`src/rtl/dbus_demux3.sv`:
```
// ============================================================================
// dbus_demux3 : routes one core load/store at a time to DMEM, MMIO or timer
// Revision    : 1.0  initial release
// ============================================================================
`default_nettype none

module dbus_demux3 #(
    parameter logic [31:0] T0_BASE = 32'h0000_0000,
    parameter logic [31:0] T0_MASK = 32'hF000_0000,
    parameter logic [31:0] T1_BASE = 32'h1000_0000,
    parameter logic [31:0] T1_MASK = 32'hF000_0000,
    parameter logic [31:0] T2_BASE = 32'h2000_0000,
    parameter logic [31:0] T2_MASK = 32'hFFFF_F000,
    parameter int          TIMEOUT = 16
) (
    input  logic        clk,
    input  logic        rstn,
    input  logic        m_req_valid,
    output logic        m_req_ready,
    input  logic [31:0] m_addr,
    input  logic        m_we,
    input  logic [3:0]  m_wstrb,
    input  logic [31:0] m_wdata,
    output logic        m_resp_valid,
    output logic [31:0] m_resp_rdata,
    output logic        m_resp_err,
    output logic [2:0]  s_req_valid,
    input  logic [2:0]  s_req_ready,
    output logic [31:0] s_addr,
    output logic        s_we,
    output logic [3:0]  s_wstrb,
    output logic [31:0] s_wdata,
    input  logic [2:0]  s_resp_valid,
    input  logic [95:0] s_rdata
);

    localparam int CNT_W = $clog2(TIMEOUT) + 1;
    localparam logic [CNT_W-1:0] CNT_LAST = CNT_W'(TIMEOUT - 1);

    localparam logic [1:0] S_IDLE  = 2'd0;
    localparam logic [1:0] S_ISSUE = 2'd1;
    localparam logic [1:0] S_WAIT  = 2'd2;
    localparam logic [1:0] S_ERR   = 2'd3;

    logic [1:0]       state_q, state_d;
    logic [1:0]       sel_q, sel_d;
    logic [CNT_W-1:0] cnt_q, cnt_d;
    logic [31:0]      s_addr_q, s_addr_d;
    logic             s_we_q, s_we_d;
    logic [3:0]       s_wstrb_q, s_wstrb_d;
    logic [31:0]      s_wdata_q, s_wdata_d;
    logic             m_resp_valid_q, m_resp_valid_d;
    logic             m_resp_err_q, m_resp_err_d;
    logic [31:0]      m_resp_rdata_q, m_resp_rdata_d;

    logic             hit0, hit1, hit2;
    logic [2:0]       sel_onehot;
    logic             tgt_req_ready;
    logic             tgt_resp_valid;
    logic [31:0]      tgt_rdata;

    assign hit0 = (m_addr & T0_MASK) == T0_BASE;
    assign hit1 = (m_addr & T1_MASK) == T1_BASE;
    assign hit2 = (m_addr & T2_MASK) == T2_BASE;

    // Selected-target views; sel_q == 3 never occurs but decodes to "no target".
    always_comb begin
        sel_onehot     = 3'b000;
        tgt_req_ready  = 1'b0;
        tgt_resp_valid = 1'b0;
        tgt_rdata      = 32'h0;
        case (sel_q)
            2'd0: begin
                sel_onehot     = 3'b001;
                tgt_req_ready  = s_req_ready[0];
                tgt_resp_valid = s_resp_valid[0];
                tgt_rdata      = s_rdata[31:0];
            end
            2'd1: begin
                sel_onehot     = 3'b010;
                tgt_req_ready  = s_req_ready[1];
                tgt_resp_valid = s_resp_valid[1];
                tgt_rdata      = s_rdata[63:32];
            end
            2'd2: begin
                sel_onehot     = 3'b100;
                tgt_req_ready  = s_req_ready[2];
                tgt_resp_valid = s_resp_valid[2];
                tgt_rdata      = s_rdata[95:64];
            end
            default: ;
        endcase
    end

    always_comb begin
        state_d        = state_q;
        sel_d          = sel_q;
        cnt_d          = cnt_q;
        s_addr_d       = s_addr_q;
        s_we_d         = s_we_q;
        s_wstrb_d      = s_wstrb_q;
        s_wdata_d      = s_wdata_q;
        m_resp_valid_d = 1'b0;
        m_resp_err_d   = m_resp_err_q;
        m_resp_rdata_d = m_resp_rdata_q;
        case (state_q)
            S_IDLE: begin
                if (m_req_valid) begin
                    s_addr_d  = m_addr;
                    s_we_d    = m_we;
                    s_wstrb_d = m_wstrb;
                    s_wdata_d = m_wdata;
                    cnt_d     = '0;
                    if (hit0) begin
                        sel_d   = 2'd0;
                        state_d = S_ISSUE;
                    end else if (hit1) begin
                        sel_d   = 2'd1;
                        state_d = S_ISSUE;
                    end else if (hit2) begin
                        sel_d   = 2'd2;
                        state_d = S_ISSUE;
                    end else begin
                        state_d = S_ERR;
                    end
                end
            end
            S_ISSUE: begin
                cnt_d = cnt_q + 1'b1;
                if (cnt_q == CNT_LAST) begin
                    state_d        = S_IDLE;
                    m_resp_valid_d = 1'b1;
                    m_resp_err_d   = 1'b1;
                    m_resp_rdata_d = 32'h0;
                end else if (tgt_req_ready) begin
                    state_d = S_WAIT;
                end
            end
            S_WAIT: begin
                cnt_d = cnt_q + 1'b1;
                // A response on the final counted cycle beats the timeout.
                if (tgt_resp_valid) begin
                    state_d        = S_IDLE;
                    m_resp_valid_d = 1'b1;
                    m_resp_err_d   = 1'b0;
                    m_resp_rdata_d = tgt_rdata;
                end else if (cnt_q == CNT_LAST) begin
                    state_d        = S_IDLE;
                    m_resp_valid_d = 1'b1;
                    m_resp_err_d   = 1'b1;
                    m_resp_rdata_d = 32'h0;
                end
            end
            default: begin
                state_d        = S_IDLE;
                m_resp_valid_d = 1'b1;
                m_resp_err_d   = 1'b1;
                m_resp_rdata_d = 32'h0;
            end
        endcase
    end

    always_ff @(posedge clk or negedge rstn) begin
        if (!rstn) begin
            state_q        <= S_IDLE;
            sel_q          <= 2'd0;
            cnt_q          <= '0;
            s_addr_q       <= 32'h0;
            s_we_q         <= 1'b0;
            s_wstrb_q      <= 4'h0;
            s_wdata_q      <= 32'h0;
            m_resp_valid_q <= 1'b0;
            m_resp_err_q   <= 1'b0;
            m_resp_rdata_q <= 32'h0;
        end else begin
            state_q        <= state_d;
            sel_q          <= sel_d;
            cnt_q          <= cnt_d;
            s_addr_q       <= s_addr_d;
            s_we_q         <= s_we_d;
            s_wstrb_q      <= s_wstrb_d;
            s_wdata_q      <= s_wdata_d;
            m_resp_valid_q <= m_resp_valid_d;
            m_resp_err_q   <= m_resp_err_d;
            m_resp_rdata_q <= m_resp_rdata_d;
        end
    end

    assign m_req_ready  = (state_q == S_IDLE);
    assign s_req_valid  = (state_q == S_ISSUE) ? sel_onehot : 3'b000;
    assign s_addr       = s_addr_q;
    assign s_we         = s_we_q;
    assign s_wstrb      = s_wstrb_q;
    assign s_wdata      = s_wdata_q;
    assign m_resp_valid = m_resp_valid_q;
    assign m_resp_err   = m_resp_err_q;
    assign m_resp_rdata = m_resp_rdata_q;

endmodule

`default_nettype wire

```
`config.mk`:
```
export PLATFORM = ihp-sg13g2
export DESIGN_NAME = dbus_demux3
export DESIGN_NICKNAME = d
export VERILOG_FILES = /design/src/rtl/dbus_demux3.sv
export SDC_FILE = /design/constraint.sdc
export NUM_CORES = 1
export LEC_CHECK = 0
export BUFFER_PORTS_ARGS = -buffer_cell sg13g2_buf_2
export CAP_MARGIN = 0
export CORE_UTILIZATION = 52
export CTS_BUF_LIST = sg13g2_buf_8
export CTS_CLUSTER_DIAMETER = 50
export CTS_CLUSTER_SIZE = 6
export DETAILED_ROUTE_END_ITERATION = 7
export PLACE_DENSITY = 0.88
export SLEW_MARGIN = 15
export SYNTH_ARGS = -nofsm -noshare
export SYNTH_HDL_FRONTEND = slang
export SYNTH_SLANG_ARGS = --single-unit
```
`constraint.sdc`:
```
create_clock -name clk -period 2.3 [get_ports clk]
set_input_delay 0.115 -clock clk [delete_from_list [all_inputs] [get_ports clk]]
set_output_delay 0.115 -clock clk [all_outputs]
set_load 0.005 [all_outputs]
```
`ihp-sg13g2_excerpts/config.mk`:
```
# From ihp-sg13g2/config.mk (excerpt)
# A value set with ?= is a default, which the design's own settings replace.
export DONT_USE_CELLS += \
sg13g2_lgcp_1 \
sg13g2_sighold \
sg13g2_slgcp_1 \
sg13g2_dfrbp_2
export CORE_MARGIN ?= 17.5
export PLACE_DENSITY ?= 0.65
export MIN_ROUTING_LAYER    ?= Metal2
export MAX_ROUTING_LAYER    ?= Metal5
```
`ihp-sg13g2_excerpts/tech.lef`:
```
# From ihp-sg13g2/lef/sg13g2_tech.lef (excerpt)
LAYER Metal1
  TYPE ROUTING ;
  DIRECTION HORIZONTAL ;
  PITCH 0.42 ;
  WIDTH 0.16 ;
END Metal1
LAYER Metal2
  TYPE ROUTING ;
  DIRECTION VERTICAL ;
  PITCH 0.48 ;
  WIDTH 0.20 ;
END Metal2
LAYER Metal3
  TYPE ROUTING ;
  DIRECTION HORIZONTAL ;
  PITCH 0.42 ;
  WIDTH 0.20 ;
END Metal3
LAYER Metal4
  TYPE ROUTING ;
  DIRECTION VERTICAL ;
  PITCH 0.48 ;
  WIDTH 0.20 ;
END Metal4
LAYER Metal5
  TYPE ROUTING ;
  DIRECTION HORIZONTAL ;
  PITCH 0.42 ;
  WIDTH 0.20 ;
END Metal5
# From ihp-sg13g2/lef/sg13g2_stdcell.lef (excerpt)
SITE CoreSite
  CLASS CORE ;
  SIZE 0.48 BY 3.78 ;
END CoreSite
```
`ihp-sg13g2_excerpts/setRC.tcl`:
```
# From ihp-sg13g2/setRC.tcl (excerpt)
# Resistance in kohm and capacitance in pF, per um of wire. Final timing uses extracted values instead.
set_layer_rc -layer Metal2 -resistance 2.53519E-03 -capacitance 1.69121E-04
set_layer_rc -layer Metal3 -resistance 1.54329E-03 -capacitance 1.82832E-04
set_layer_rc -layer Metal4 -resistance 6.31424E-04 -capacitance 1.66454E-04
set_layer_rc -layer Metal5 -resistance 6.84051E-04 -capacitance 8.57431E-05
set_wire_rc -signal -resistance 2.07259E-03 -capacitance 1.73072E-04
set_wire_rc -clock -resistance 2.48603E-03 -capacitance 1.44812E-04
```
`ihp-sg13g2_excerpts/cells.lib`:
```
/* Excerpt of the cell library that the flow read, with its values unchanged. Cells: for some kinds
   of gate, the type with the most instances after synthesis of the first run. Some cells of the
   worst setup path after synthesis of the first run are included. Some of that path's arcs have
   their delay table, with only the index points near the path's slews and loads. Where several
   tables fit an arc's edges, the slowest sets its delay; tables that set no delay on this path are
   left out. Everything else is left out. */
/* ihp-sg13g2/lib/sg13g2_stdcell_typ_1p20V_25C.lib */
library (sg13g2_stdcell_typ_1p20V_25C) {
  delay_model : table_lookup;
  capacitive_load_unit (1,pf);
  leakage_power_unit : "1pW";
  time_unit : "1ns";
  voltage_unit : "1V";
  nom_temperature : 25;
  nom_voltage : 1.2;
  operating_conditions (sg13g2_stdcell_typ_1p20V_25C) {
    process : 1;
    temperature : 25;
    voltage : 1.2;
  }
  lu_table_template (TIMING_DELAY_7x7ds1) {
    variable_1 : input_net_transition;
    variable_2 : total_output_net_capacitance;
  }
  cell (sg13g2_a21o_1) {
    area : 12.7008;
    pin (X) {
      direction : "output";
      function : "((A1*A2)+B1)";
      timing () {
        related_pin : "A2";
        timing_sense : positive_unate;
        timing_type : combinational;
        when : "!B1";
        cell_rise (TIMING_DELAY_7x7ds1) {
          index_1 ("0.0186, 0.0966");
          index_2 ("0.001, 0.0234");
          values ( \
            "0.0846909, 0.155278", \
            "0.117911, 0.188922" \
          );
        }
      }
    }
    pin (A1) {
      direction : "input";
      capacitance : 0.00271758;
    }
    pin (A2) {
      direction : "input";
      capacitance : 0.00280734;
    }
    pin (B1) {
      direction : "input";
      capacitance : 0.00263163;
    }
  }
  cell (sg13g2_buf_4) {
    area : 14.5152;
    pin (X) {
      direction : "output";
      function : "A";
      timing () {
        related_pin : "A";
        timing_sense : positive_unate;
        timing_type : combinational;
        cell_rise (TIMING_DELAY_7x7ds1) {
          index_1 ("0.0186, 0.0966");
          index_2 ("0.001, 0.0936");
          values ( \
            "0.0708627, 0.146472", \
            "0.112562, 0.189354" \
          );
        }
      }
    }
    pin (A) {
      direction : "input";
      capacitance : 0.00370215;
    }
  }
  cell (sg13g2_dfrbpq_1) {
    area : 48.9888;
    cell_leakage_power : 510.516;
    pin (Q) {
      direction : "output";
      function : "IQ";
      timing () {
        related_pin : "CLK";
        timing_sense : non_unate;
        timing_type : rising_edge;
        cell_rise (TIMING_DELAY_7x7ds1) {
          index_1 ("0.0186, 0.0966");
          index_2 ("0.001, 0.0234");
          values ( \
            "0.156312, 0.221556", \
            "0.193883, 0.259702" \
          );
        }
      }
    }
    pin (CLK) {
      direction : "input";
      capacitance : 0.00276968;
    }
    pin (D) {
      direction : "input";
      capacitance : 0.00141962;
    }
    pin (RESET_B) {
      direction : "input";
      capacitance : 0.00508666;
    }
    ff (IQ,IQN) {
      clear : "RESET_B'";
      clocked_on : "CLK";
      next_state : "D";
    }
  }
  cell (sg13g2_mux2_1) {
    area : 18.144;
    cell_leakage_power : 246.339;
    pin (X) {
      direction : "output";
      function : "(!S*A0)+(S*A1)";
    }
    pin (A0) {
      direction : "input";
      capacitance : 0.00278055;
    }
    pin (A1) {
      direction : "input";
      capacitance : 0.00288461;
    }
    pin (S) {
      direction : "input";
      capacitance : 0.00505031;
    }
  }
  cell (sg13g2_mux2_2) {
    area : 19.9584;
    pin (X) {
      direction : "output";
      function : "(!S*A0)+(S*A1)";
      timing () {
        related_pin : "A0";
        timing_sense : positive_unate;
        timing_type : combinational;
        cell_fall (TIMING_DELAY_7x7ds1) {
          index_1 ("0.0186, 0.0966");
          index_2 ("0.001, 0.0468");
          values ( \
            "0.117344, 0.205617", \
            "0.150593, 0.239095" \
          );
        }
      }
    }
    pin (A0) {
      direction : "input";
      capacitance : 0.00277208;
    }
    pin (A1) {
      direction : "input";
      capacitance : 0.00287527;
    }
    pin (S) {
      direction : "input";
      capacitance : 0.00504218;
    }
  }
  cell (sg13g2_nor3_1) {
    area : 9.072;
    cell_leakage_power : 95.0841;
    pin (Y) {
      direction : "output";
      function : "!(A+B+C)";
    }
    pin (A) {
      direction : "input";
      capacitance : 0.00301098;
    }
    pin (B) {
      direction : "input";
      capacitance : 0.00302226;
    }
    pin (C) {
      direction : "input";
      capacitance : 0.00289876;
    }
  }
}
```
==> The excerpt's cells in the synthesized netlist of the first run <==
{ "synth_cells_by_type": {"columns": ["lib_cell", "n", "total_area_um2"], "rows": [
  ["dfrbpq_1", 112, 5486.7],
  ["mux2_1", 103, 1868.8],
  ["nor3_1", 38, 344.7],
  ["a21o_1", 33, 419.1],
  ["buf_4", 5, 72.6],
  ["mux2_2", 1, 20.0],
  ["types not in the excerpt (22)", 132, 1316.0],
  ["all cells", 424, 9527.9]
]} }

==> Cell delays on the worst setup path before layout of the first run <==
No wires, ideal clock.
{ "synth_path_start": {"kind": "reg-to-reg", "launch_clock_arrival_ns": 0.0000} }
{ "synth_arcs": {"columns": ["lib_cell", "pins", "edge_in_out", "input_slew_ns", "fanout", "load_pF", "cell_delay_ns", "out_arrival_ns"], "rows": [
  ["dfrbpq_1", "CLK -> Q", "rise -> rise", 0.0000, 1, 0.0087, 0.1698, 0.1698],
  ["buf_8", "A -> X", "rise -> rise", 0.0467, 4, 0.0150, 0.0750, 0.2448],
  ["mux2_1", "S -> X", "rise -> fall", 0.0224, 2, 0.0082, 0.1614, 0.4062],
  ["mux2_2", "A0 -> X", "fall -> fall", 0.0494, 3, 0.0086, 0.1451, 0.5513],
  ["o21ai_1", "A1 -> Y", "fall -> rise", 0.0452, 1, 0.0039, 0.0968, 0.6481],
  ["buf_4", "A -> X", "rise -> rise", 0.0801, 6, 0.0347, 0.1316, 0.7797],
  ["buf_8", "A -> X", "rise -> rise", 0.0530, 10, 0.0286, 0.0834, 0.8631],
  ["a21o_1", "A2 -> X", "rise -> rise", 0.0292, 1, 0.0014, 0.0905, 0.9536]
]} }
{ "synth_capture": {"t_arrival_ns": 0.9536, "required_time_ns": 2.1834, "setup_slack_ns": 1.2299} }

==> summary.md, run 1 <==
| Metric | Value |
|---|---|
| Status | `complete, but fails checks` |
| Violated checks | `max-fanout violations` |
| Row count | `35` |
| Crit path max-delay cell type | `o21ai_1` |
| GRT overflow | `0` |
| Area growth, synth to finish | `31.2%` |
| Worst Setup End Kind | `register` |
| Die Y | `170 microns` |
| Post-DP HPWL | `between 20 and 25 mm` |
| Resized cells post-CTS | `0` |
| Power per cell area | `595 nW/um^2` |
| Slew HR | `87.9%` |
| CP Class | `register to register` |
| Total CTS buffers | `17` |
| Share of cells above drive strength 1 | `between 40% and 50%` |
| DRC Markers | `0` |
| Latest clock arrival within the worst-skew pair | `around 230 ps` |
| Vias in the first global route | `~4800` |
| Initial antenna violation count | `0` |
| Net Count, Synth | `598` |
| PortBufs | `280` |
| Setup crit start kind | `register` |
| Post-DRT Antenna Nets | `0` |
| Register area share after synthesis | `a little under three fifths` |
| Max-fanout violation count | `1` |
| Register bit total from synthesis | `approximately 110` |
| Max IR drop VDD | `about 11 mV` |
| Final setup viols | `0` |
| Hold Fails Final Rpt | `0` |
| Die Width | `around 170 microns` |
| Mapped Cells | `approximately 420` |
| Antenna diode count | `0` |
| Leakage | `around 0.44 uW` |
| CTS Sinks | `112` |
| Peak fanout along the critical path | `8` |
| Well tap count | `0` |
| Hold path cells | `2` |
| Max H-tree Level | `4` |
| Worst reg2reg path depth | `7` |
| Post-synth cell types | `28` |
| Most frequent cell after synthesis | `dfrbpq_1` |
| TritonCTS clock tree | `built` |
| Arrival @ worst endpoint | `~1700 ps` |
| Placed cell areas | `about 12000 sq um` |
| Post-Syn Area | `9530 sq um` |
| Routed wire length | `around 24 mm` |
| Synth top area cells | `dfrbpq_1 58%, mux2_1 20%, a21o_1 4.4%` |
| Overall routing resource usage | `10.9%` |
| Clock tree buffer depth | `2` |
| WP data required | `approximately 2400 ps` |
| Crit path depth | `7` |
| Synth area leader | `dfrbpq_1` |
| Syn Area/Cell | `22.5 sq um` |
| Synthesis Warnings | `1` |
| Worst-Margin Slew | `between 300 and 400 ps` |
| Largest net degree at the start of global routing | `17` |
| RSZ-0062 raised after global routing | `no` |
| Final std cell area, no fill | `about 13000 sq um` |
| Clock slew at reported path FFs | `30 ps` |
| Max_cap viols | `0` |
| Ys flop type | `dfrbpq_1` |
| Nets@finish | `920` |
| Routability cong. | `a little over 0.6` |
| Fmax | `roughly 630 MHz` |
| Area of the core | `approximately 18000 sq um` |
| Post-CTS Hold Buffers | `0` |
| DR vias | `4441` |
| Most numerous cell on the critical path | `buf_1` |
| DRT Pass-1 Iters | `4` |
| First-pass GRT wire length | `approximately 35 mm` |
| Post-CTS setup buffer count | `0` |
| Die area | `a little under 30000 sq um` |
| Crit path largest cell delay | `approximately 250 ps` |
| Io pins | `281` |
| WL/cell | `between 30 and 40 microns` |
| Crit path buf inv count | `3` |
| CP delay by family, top | `buffers and inverters` |
| Hold Path Class | `input port to register` |
| Clock root buffer | `buf_8` |
| Filler Cell Count | `between 700 and 800` |
| Initial core utilization | `53.4%` |
| Setup TNS | `0 ps` |
| Routed vias/inst | `roughly 6.0` |
| Clock period minus worst slack | `1580 ps` |
| Fin crit share | `between 60% and 70%` |
| Synth cell count leaders | `112 x dfrbpq_1, 103 x mux2_1, 38 x nor3_1, 34 x a22oi_1, 33 x a21o_1` |
| Cell Chain, Critical Path | `buf_1 > nor2b_1 > mux2_2 > o21ai_1 > buf_2 > buf_1 > a21o_1` |
| Clock skew | `approximately 4.7 ps` |
| Area share of the largest cell type after synthesis | `around 58%` |
| Slew Viols, Final | `0` |
| Initial DRC count | `about 190` |
==> report_power, final <==
part	internal (uW)	switching (uW)	total, uW
clock network	539	438	978
logic	1240	994	2230
registers	3870	356	4220
==> through the flow <==
step	std cells	power [uW]	worst slack (ps)	util, %	hold slack [ps]
finish	744	7430	721	70.1	77.6
global route	744	7760	584	70.1	48.7
CTS	744	7460	722	70.1	62.2
detailed placement	727	6480	726	67.8	284
global placement	727	6360	833	67.8	284
floorplan	424	5400	1230	-	212
==> final cells by class <==
| cell class | count | area, sq um | share of cell area [%] |
|---|---|---|---|
| flip-flops and latches | 112 | 5490 | 43.9 |
| clock buffers | 17 | 401 | 3.21 |
| multi-input cells | 265 | 3580 | 28.6 |
| inverters | 10 | 59.9 | 0.479 |
| repair buffers | 340 | 2980 | 23.8 |
==> final timing paths <==
kind,slack (ps),to,startpoint
setup / recovery,720,m_resp_rdata[18],sel_q[1]
min in group asynchronous,230,m_resp_rdata[16],rstn
hold reg to reg,290,m_resp_err,m_resp_err
setup reg to reg,720,m_resp_rdata[18],sel_q[1]
hold / removal,80,s_we,m_we
max in group asynchronous,1500,m_resp_rdata[22],rstn
==> placed cells by master (no fill, tap or decap), drive strengths merged <==
| cell type | n |
|---|---|
| buf | 357 |
| dfrbpq | 112 |
| mux2 | 104 |
| nor3 | 38 |
| a22oi | 34 |
| a21o | 33 |
| o21ai | 11 |
| inv | 10 |
| nand2 | 8 |
| a21oi | 6 |
| nor4 | 6 |
| nand3 | 5 |
| nor2 | 4 |
| nor2b | 3 |
| nand3b | 3 |
| nand4 | 3 |
| xor2 | 2 |
| a221oi | 2 |
| nand2b | 1 |
| or4 | 1 |
| or3 | 1 |
==> flip-flops by register name, summed over array words and instances, names as in the netlist, 2 cells and up <==
| register | cells |
|---|---|
| s_wstrb | 4 |
| s_wdata | 32 |
| sel_q | 2 |
| m_resp_rdata | 32 |
| s_addr | 32 |
| state_q | 2 |
| cnt_q | 5 |
==> logic make-up (layout without fill, tap and decap cells) <==
| logic type | Yosys count | in the layout | synth area share [%] |
|---|---|---|---|
| muxes | 104 | 104 | 19.8 |
| and+or+nand+nor | 73 | 73 | 7.22 |
| DFF | 112 | 112 | 57.6 |
| AOI/OAI and AO/OA | 86 | 86 | 10.2 |
| buffers and inverters | 47 | 367 | 4.87 |
| xor gates and xnor gates | 2 | 2 | 0.305 |
==> worst reg2reg max path, delay by kind of cell (launching register included) <==
family | cells | stage delay (ps)
flops | 1 | 220
mux | 1 | 160
simple gates | 1 | 100
compound gates | 2 | 390
buf+inv | 3 | 590
==> metal layers <==
layer   vias up  track usage [%]  wire length (microns)
Metal5        -                0                      0
Metal3       83             18.3                  11800
Metal2     2068             26.0                  12200
Metal4        0                0                    388
Metal1     2290                -                      -
(Power assumes the default switching activity.)
==> inputs of run 2 (changes only) <==
- CORE_UTILIZATION: 52 -> 49
- PLACE_DENSITY: 0.88 -> 0.84
- clock period: 2.3 -> 1.7 ns (I/O delays scaled with it)
==> summary.md, run 2 (same netlist as run 1, synthesis figures left out) <==
| Metric | Value |
|---|---|
| Slew HR | `85.0% (was 87.9%)` |
| Violated checks | `max-fanout violations (unchanged)` |
| RSZ-0062 raised after global routing | `no (unchanged)` |
| Post-DP HPWL | `20.2 mm (was 20.7 mm)` |
| Post-CTS setup buffer count | `0 (unchanged)` |
| Dpl cells | `732 (was 727)` |
| Setup crit start kind | `register (unchanged)` |
| Clock root buffer | `buf_8 (unchanged)` |
| Initial DRC count | `280 (was 185)` |
| Commonest non-fill, non-tap cell in the layout | `buf_2 (unchanged)` |
| Initial core utilization | `50.5% (was 53.4%)` |
| Worst Setup End Kind | `register (unchanged)` |
| Clock tree buffer depth | `2 (unchanged)` |
| GRT overflow | `0 (unchanged)` |
| Area of the core | `18900 sq um (was 17800 sq um)` |
| Power per cell area | `802 nW/um^2 (was 595 nW/um^2)` |
| CTS Sinks | `112 (unchanged)` |
| Status | `complete, but fails checks (unchanged)` |
| Die area | `30400 sq um (was 29000 sq um)` |
| Arrival @ worst endpoint | `1590 ps (was 1690 ps)` |
| Leakage | `0.506 uW (was 0.436 uW)` |
| Row count | `36 (was 35)` |
| Largest net degree at the start of global routing | `17 (unchanged)` |
| Overall routing resource usage | `10.2% (was 10.9%)` |
| Io pins | `281 (unchanged)` |
| Max H-tree Level | `4 (unchanged)` |
| Max_cap viols | `0 (unchanged)` |
| Metal3 routed WL | `12.4 mm (was 11.8 mm)` |
| DR vias | `4405 (was 4441)` |
| Final core occ | `66.4% (was 70.1%)` |
| Clock skew | `5.41 ps (was 4.73 ps)` |
| CP Class | `register to register (unchanged)` |
| Metal4 WL post-DR | `466 microns (was 388 microns)` |
| Clock period minus worst slack | `1480 ps (was 1580 ps)` |
| Fin crit share | `86.9% (was 68.7%)` |
| First-pass GRT wire length | `35.2 mm (was 35.3 mm)` |
| Max IR drop VDD | `7.55 mV (was 10.5 mV)` |
| Share of cells above drive strength 1 | `40.5% (was 40.7%)` |
| WL Metal2 | `10.5 mm (was 12.2 mm)` |
| PortBufs | `280 (unchanged)` |
| Pwr Total | `10100 uW (was 7430 uW)` |
| Nets@finish | `925 (was 920)` |
| Worst-Margin Slew | `376 ps (was 304 ps)` |
| Well tap count | `0 (unchanged)` |
| Vias in the first global route | `4818 (was 4799)` |
| Max-fanout violation count | `1 (unchanged)` |
| Hold Path Class | `input port to register (unchanged)` |
| WP data required | `1810 ps (was 2410 ps)` |
| Latest clock arrival within the worst-skew pair | `230 ps (about the same)` |
| DRC Markers | `0 (unchanged)` |
| Routed wire length | `23.4 mm (was 24.4 mm)` |
| Initial antenna violation count | `0 (unchanged)` |
| Die Y | `174 microns (was 170 microns)` |
| Final setup viols | `0 (unchanged)` |
| Hold Fails Final Rpt | `0 (unchanged)` |
| Area growth, synth to finish | `31.6% (was 31.2%)` |
| DRT Pass-1 Iters | `4 (unchanged)` |
| Total CTS buffers | `17 (unchanged)` |
| Slew Viols, Final | `0 (unchanged)` |
| Clock slew at reported path FFs | `30 ps (about the same)` |
| Fmax | `677 MHz (was 633 MHz)` |
| TritonCTS clock tree | `built (unchanged)` |
| Die Width | `174 microns (was 170 microns)` |
| Post-CTS Hold Buffers | `0 (unchanged)` |
| Routed vias/inst | `5.88 (was 5.97)` |
| Setup TNS | `0 ps (unchanged)` |
| Most frequent cells in the layout | `281 x buf_2, 112 x dfrbpq_1, 103 x mux2_1, 64 x buf_1, 38 x nor3_1 (was 281 x buf_2, 112 x dfrbpq_1, 103 x mux2_1, 59 x buf_1, 38 x nor3_1)` |
| Non-Filler Instances | `749 (was 744)` |
| Routability cong. | `0.646 (was 0.617)` |
| Peak fanout along the critical path | `8 (unchanged)` |
| WL/cell | `31.3 microns (was 32.8 microns)` |
| Resized cells post-CTS | `0 (unchanged)` |
| Post-DRT Antenna Nets | `0 (unchanged)` |
| Antenna diode count | `0 (unchanged)` |
-- run 2: changes by cell type in the layout (fill, tap and decap cells not counted), sizes merged --
| cell | before | now |
|---|---|---|
| buf | 357 | 362 |
-- run 2: report_power, final --
group | total [uW] | switching, uW | internal (uW)
clock | 1310 | 577 | 729
sequential | 5700 | 470 | 5230
combinational | 3040 | 1350 | 1690
total | 10100 | 2400 | 7650
-- run 2: worst paths after layout --
check,startpoint,to,slack [ps],depth (start not counted)
min in group asynchronous,rstn,s_addr[11],90,1
max in group asynchronous,rstn,m_resp_rdata[9],1060,3
hold / removal,m_wdata[2],s_wdata[2],50,2
setup / recovery,sel_q[1],m_resp_rdata[7],220,6
setup reg to reg,sel_q[1],m_resp_rdata[7],220,6
hold reg to reg,m_resp_err,m_resp_err,300,2
-- run 2: cell type report --
type                       count  area [sq um]
sequential                   112          5490
multi-input combinational    265          3580
timing repair buffer         345          3010
inverter                      10          59.9
fill                         820          6340
clock buffer                  17           401
-- run 2: through the flow --
step | hold WS, ps | cell area [sq um] | worst slack [ps]
after floorplan | 182 | 9530 | 630
after global placement | 277 | 12100 | 300
after detailed placement | 278 | 12100 | 216
after CTS | 31.6 | 12500 | 197
after global routing | 13.1 | 12500 | 101
final | 46.8 | 12500 | 223
-- run 2: critical path, cell delays in order (launching register included) --
cell and delay, ps:
dfrbpq_1 260, mux2_1 220, mux2_2 160, o21ai_1 200, buf_1 200, buf_1 190, a21o_1 140
-- run 2: layer usage --
layer	part of all wire, %	vias to the layer above	GRT usage [%]
Metal1	-	2303	-
Metal5	0.047	-	0
Metal4	2.0	4	0.0446
Metal2	45	2015	22.2
Metal3	53	83	18.8
==> inputs of run 3 (changes only) <==
- PLACE_DENSITY: 0.84 -> 0.85
==> summary.md, run 3 (same netlist as run 1, synthesis figures left out) <==
| Metric | Value |
|---|---|
| Fmax | `710 MHz (was 677 MHz)` |
| Most frequent cells in the layout | `288 x buf_2, 112 x dfrbpq_1, 103 x mux2_1, 62 x buf_1, 38 x nor3_1 (was 281 x buf_2, 112 x dfrbpq_1, 103 x mux2_1, 64 x buf_1, 38 x nor3_1)` |
| Violated checks | `max-fanout violations (unchanged)` |
| Max-fanout violation count | `1 (unchanged)` |
| Crit path largest cell delay | `330 ps (was 260 ps)` |
| Most numerous cell on the critical path | `buf_1 (unchanged)` |
| Clock period minus worst slack | `1410 ps (was 1480 ps)` |
| Routed wire length | `23.7 mm (was 23.4 mm)` |
| WP data required | `1810 ps (about the same)` |
| Antenna diode count | `0 (unchanged)` |
| Crit path buf inv count | `2 (unchanged)` |
| Leakage | `0.497 uW (was 0.506 uW)` |
| Slew HR | `83.2% (was 85.0%)` |
| Area growth, synth to finish | `32.3% (was 31.6%)` |
| Clock skew | `3.68 ps (was 5.41 ps)` |
| Hold Path Class | `input port to register (unchanged)` |
| Worst-Margin Slew | `420 ps (was 376 ps)` |
| Initial core utilization | `50.5% (unchanged)` |
| CP delay by family, top | `compound AO/OA/AOI/OAI gates (was buffers and inverters)` |
| Io pins | `281 (unchanged)` |
| Final worst-path setup slack | `292 ps (was 223 ps)` |
| Area of the core | `18900 sq um (unchanged)` |
| Nets@finish | `931 (was 925)` |
| RSZ-0062 raised after global routing | `no (unchanged)` |
| Clock slew at reported path FFs | `30 ps (about the same)` |
| Max_cap viols | `0 (unchanged)` |
| Status | `complete, but fails checks (unchanged)` |
| Routed vias/inst | `5.83 (was 5.88)` |
| WL/cell | `31.3 microns (about the same)` |
| Largest net degree at the start of global routing | `17 (unchanged)` |
| Cell Chain, Critical Path | `buf_1 > nor2b_1 > mux2_2 > o21ai_1 > buf_1 > a21o_1 (was mux2_1 > mux2_2 > o21ai_1 > buf_1 > buf_1 > a21o_1)` |
| Peak fanout along the critical path | `8 (unchanged)` |
| Setup crit start kind | `register (unchanged)` |
| Share of cells above drive strength 1 | `41.2% (was 40.5%)` |
| Max IR drop VDD | `11.5 mV (was 7.55 mV)` |
| Commonest non-fill, non-tap cell in the layout | `buf_2 (unchanged)` |
| Hold Fails Final Rpt | `0 (unchanged)` |
| Final setup viols | `0 (unchanged)` |
| FF-to-FF setup slack | `290 ps (was 220 ps)` |
| Post-DP HPWL | `20.2 mm (about the same)` |
| Initial antenna violation count | `0 (unchanged)` |
| Overall routing resource usage | `10.2% (about the same)` |
| DR vias | `4403 (was 4405)` |
| Row count | `36 (unchanged)` |
| Clock root buffer | `buf_8 (unchanged)` |
| DRT Pass-1 Iters | `4 (unchanged)` |
| First-pass GRT wire length | `34.8 mm (was 35.2 mm)` |
| Die area | `30400 sq um (unchanged)` |
| Slew Viols, Final | `0 (unchanged)` |
| GRT overflow | `0 (unchanged)` |
| Post-DRT Antenna Nets | `0 (unchanged)` |
| Latest clock arrival within the worst-skew pair | `230 ps (about the same)` |
| Setup TNS | `0 ps (unchanged)` |
| Metal4 WL post-DR | `293 microns (was 466 microns)` |
| Post-CTS Hold Buffers | `0 (unchanged)` |
| Metal3 routed WL | `11.7 mm (was 12.4 mm)` |
| WL Metal2 | `11.7 mm (was 10.5 mm)` |
| PortBufs | `280 (unchanged)` |
| Worst Setup End Kind | `register (unchanged)` |
| Max H-tree Level | `4 (unchanged)` |
| Post-CTS setup buffer count | `0 (unchanged)` |
| Arrival @ worst endpoint | `1520 ps (was 1590 ps)` |
| Vias in the first global route | `4799 (was 4818)` |
| Crit path max-delay cell type | `o21ai_1 (was dfrbpq_1)` |
| Fin crit share | `82.8% (was 86.9%)` |
| Total CTS buffers | `17 (unchanged)` |
| Well tap count | `0 (unchanged)` |
| Worst slack at placement | `276 ps (was 216 ps)` |
| CP Class | `register to register (unchanged)` |
| Clock tree buffer depth | `2 (unchanged)` |
| Die Width | `174 microns (unchanged)` |
| Die Y | `174 microns (unchanged)` |
| Resized cells post-CTS | `0 (unchanged)` |
| Routability cong. | `0.633 (was 0.646)` |
| Power per cell area | `800 nW/um^2 (was 802 nW/um^2)` |
| Initial DRC count | `239 (was 280)` |
| TritonCTS clock tree | `built (unchanged)` |
| DRC Markers | `0 (unchanged)` |
| CTS Sinks | `112 (unchanged)` |
run 3: report_power, final:
group / internal, uW / total, uW / switching, uW
clock: 729 / 1320 / 588
combinational: 1720 / 3070 / 1350
sequential: 5230 / 5690 / 462
total: 7680 / 10100 / 2400
run 3: path summary, 6_finish.rpt:
check | from | endpoint | cells past startpoint
setup / recovery | sel_q[1] | m_resp_rdata[4] | 6
hold / removal | m_wdata[29] | s_wdata[29] | 2
setup reg to reg | sel_q[1] | m_resp_rdata[4] | 6
hold reg to reg | m_resp_err | m_resp_err | 2
max in group asynchronous | rstn | s_wdata[30] | 4
min in group asynchronous | rstn | s_wdata[5] | 1
run 3: cell type report:
cell class	instances	area (sq um)
sequential	112	5490
fill	847	6270
clock buffer	17	401
multi-input combinational	265	3580
timing repair buffer	351	3080
inverter	10	59.9
run 3: stage by stage:
| step | area, sq um | utilization, % | instances | hold slack (ps) | total power, uW |
|---|---|---|---|---|---|
| 6_report | 12600 | 66.8 | 755 | 47.5 | 10100 |
| 5_1_grt | 12600 | 66.8 | 755 | 15.9 | 10500 |
| 4_1_cts | 12600 | 66.8 | 755 | 30.1 | 10100 |
| 3_5_place_dp | 12200 | 64.6 | 738 | 280 | 8800 |
| 3_3_place_gp | 12200 | 64.6 | 738 | 278 | 8660 |
| 2_1_floorplan | 9530 | - | 424 | 182 | 7300 |
run 3: layer usage:
metal	global-route usage, %	vias to the layer above	part of all wire, %
Metal5	0	-	0
Metal2	23.5	2037	49
Metal1	-	2305	-
Metal3	17.8	61	50
Metal4	0.0446	0	1.2
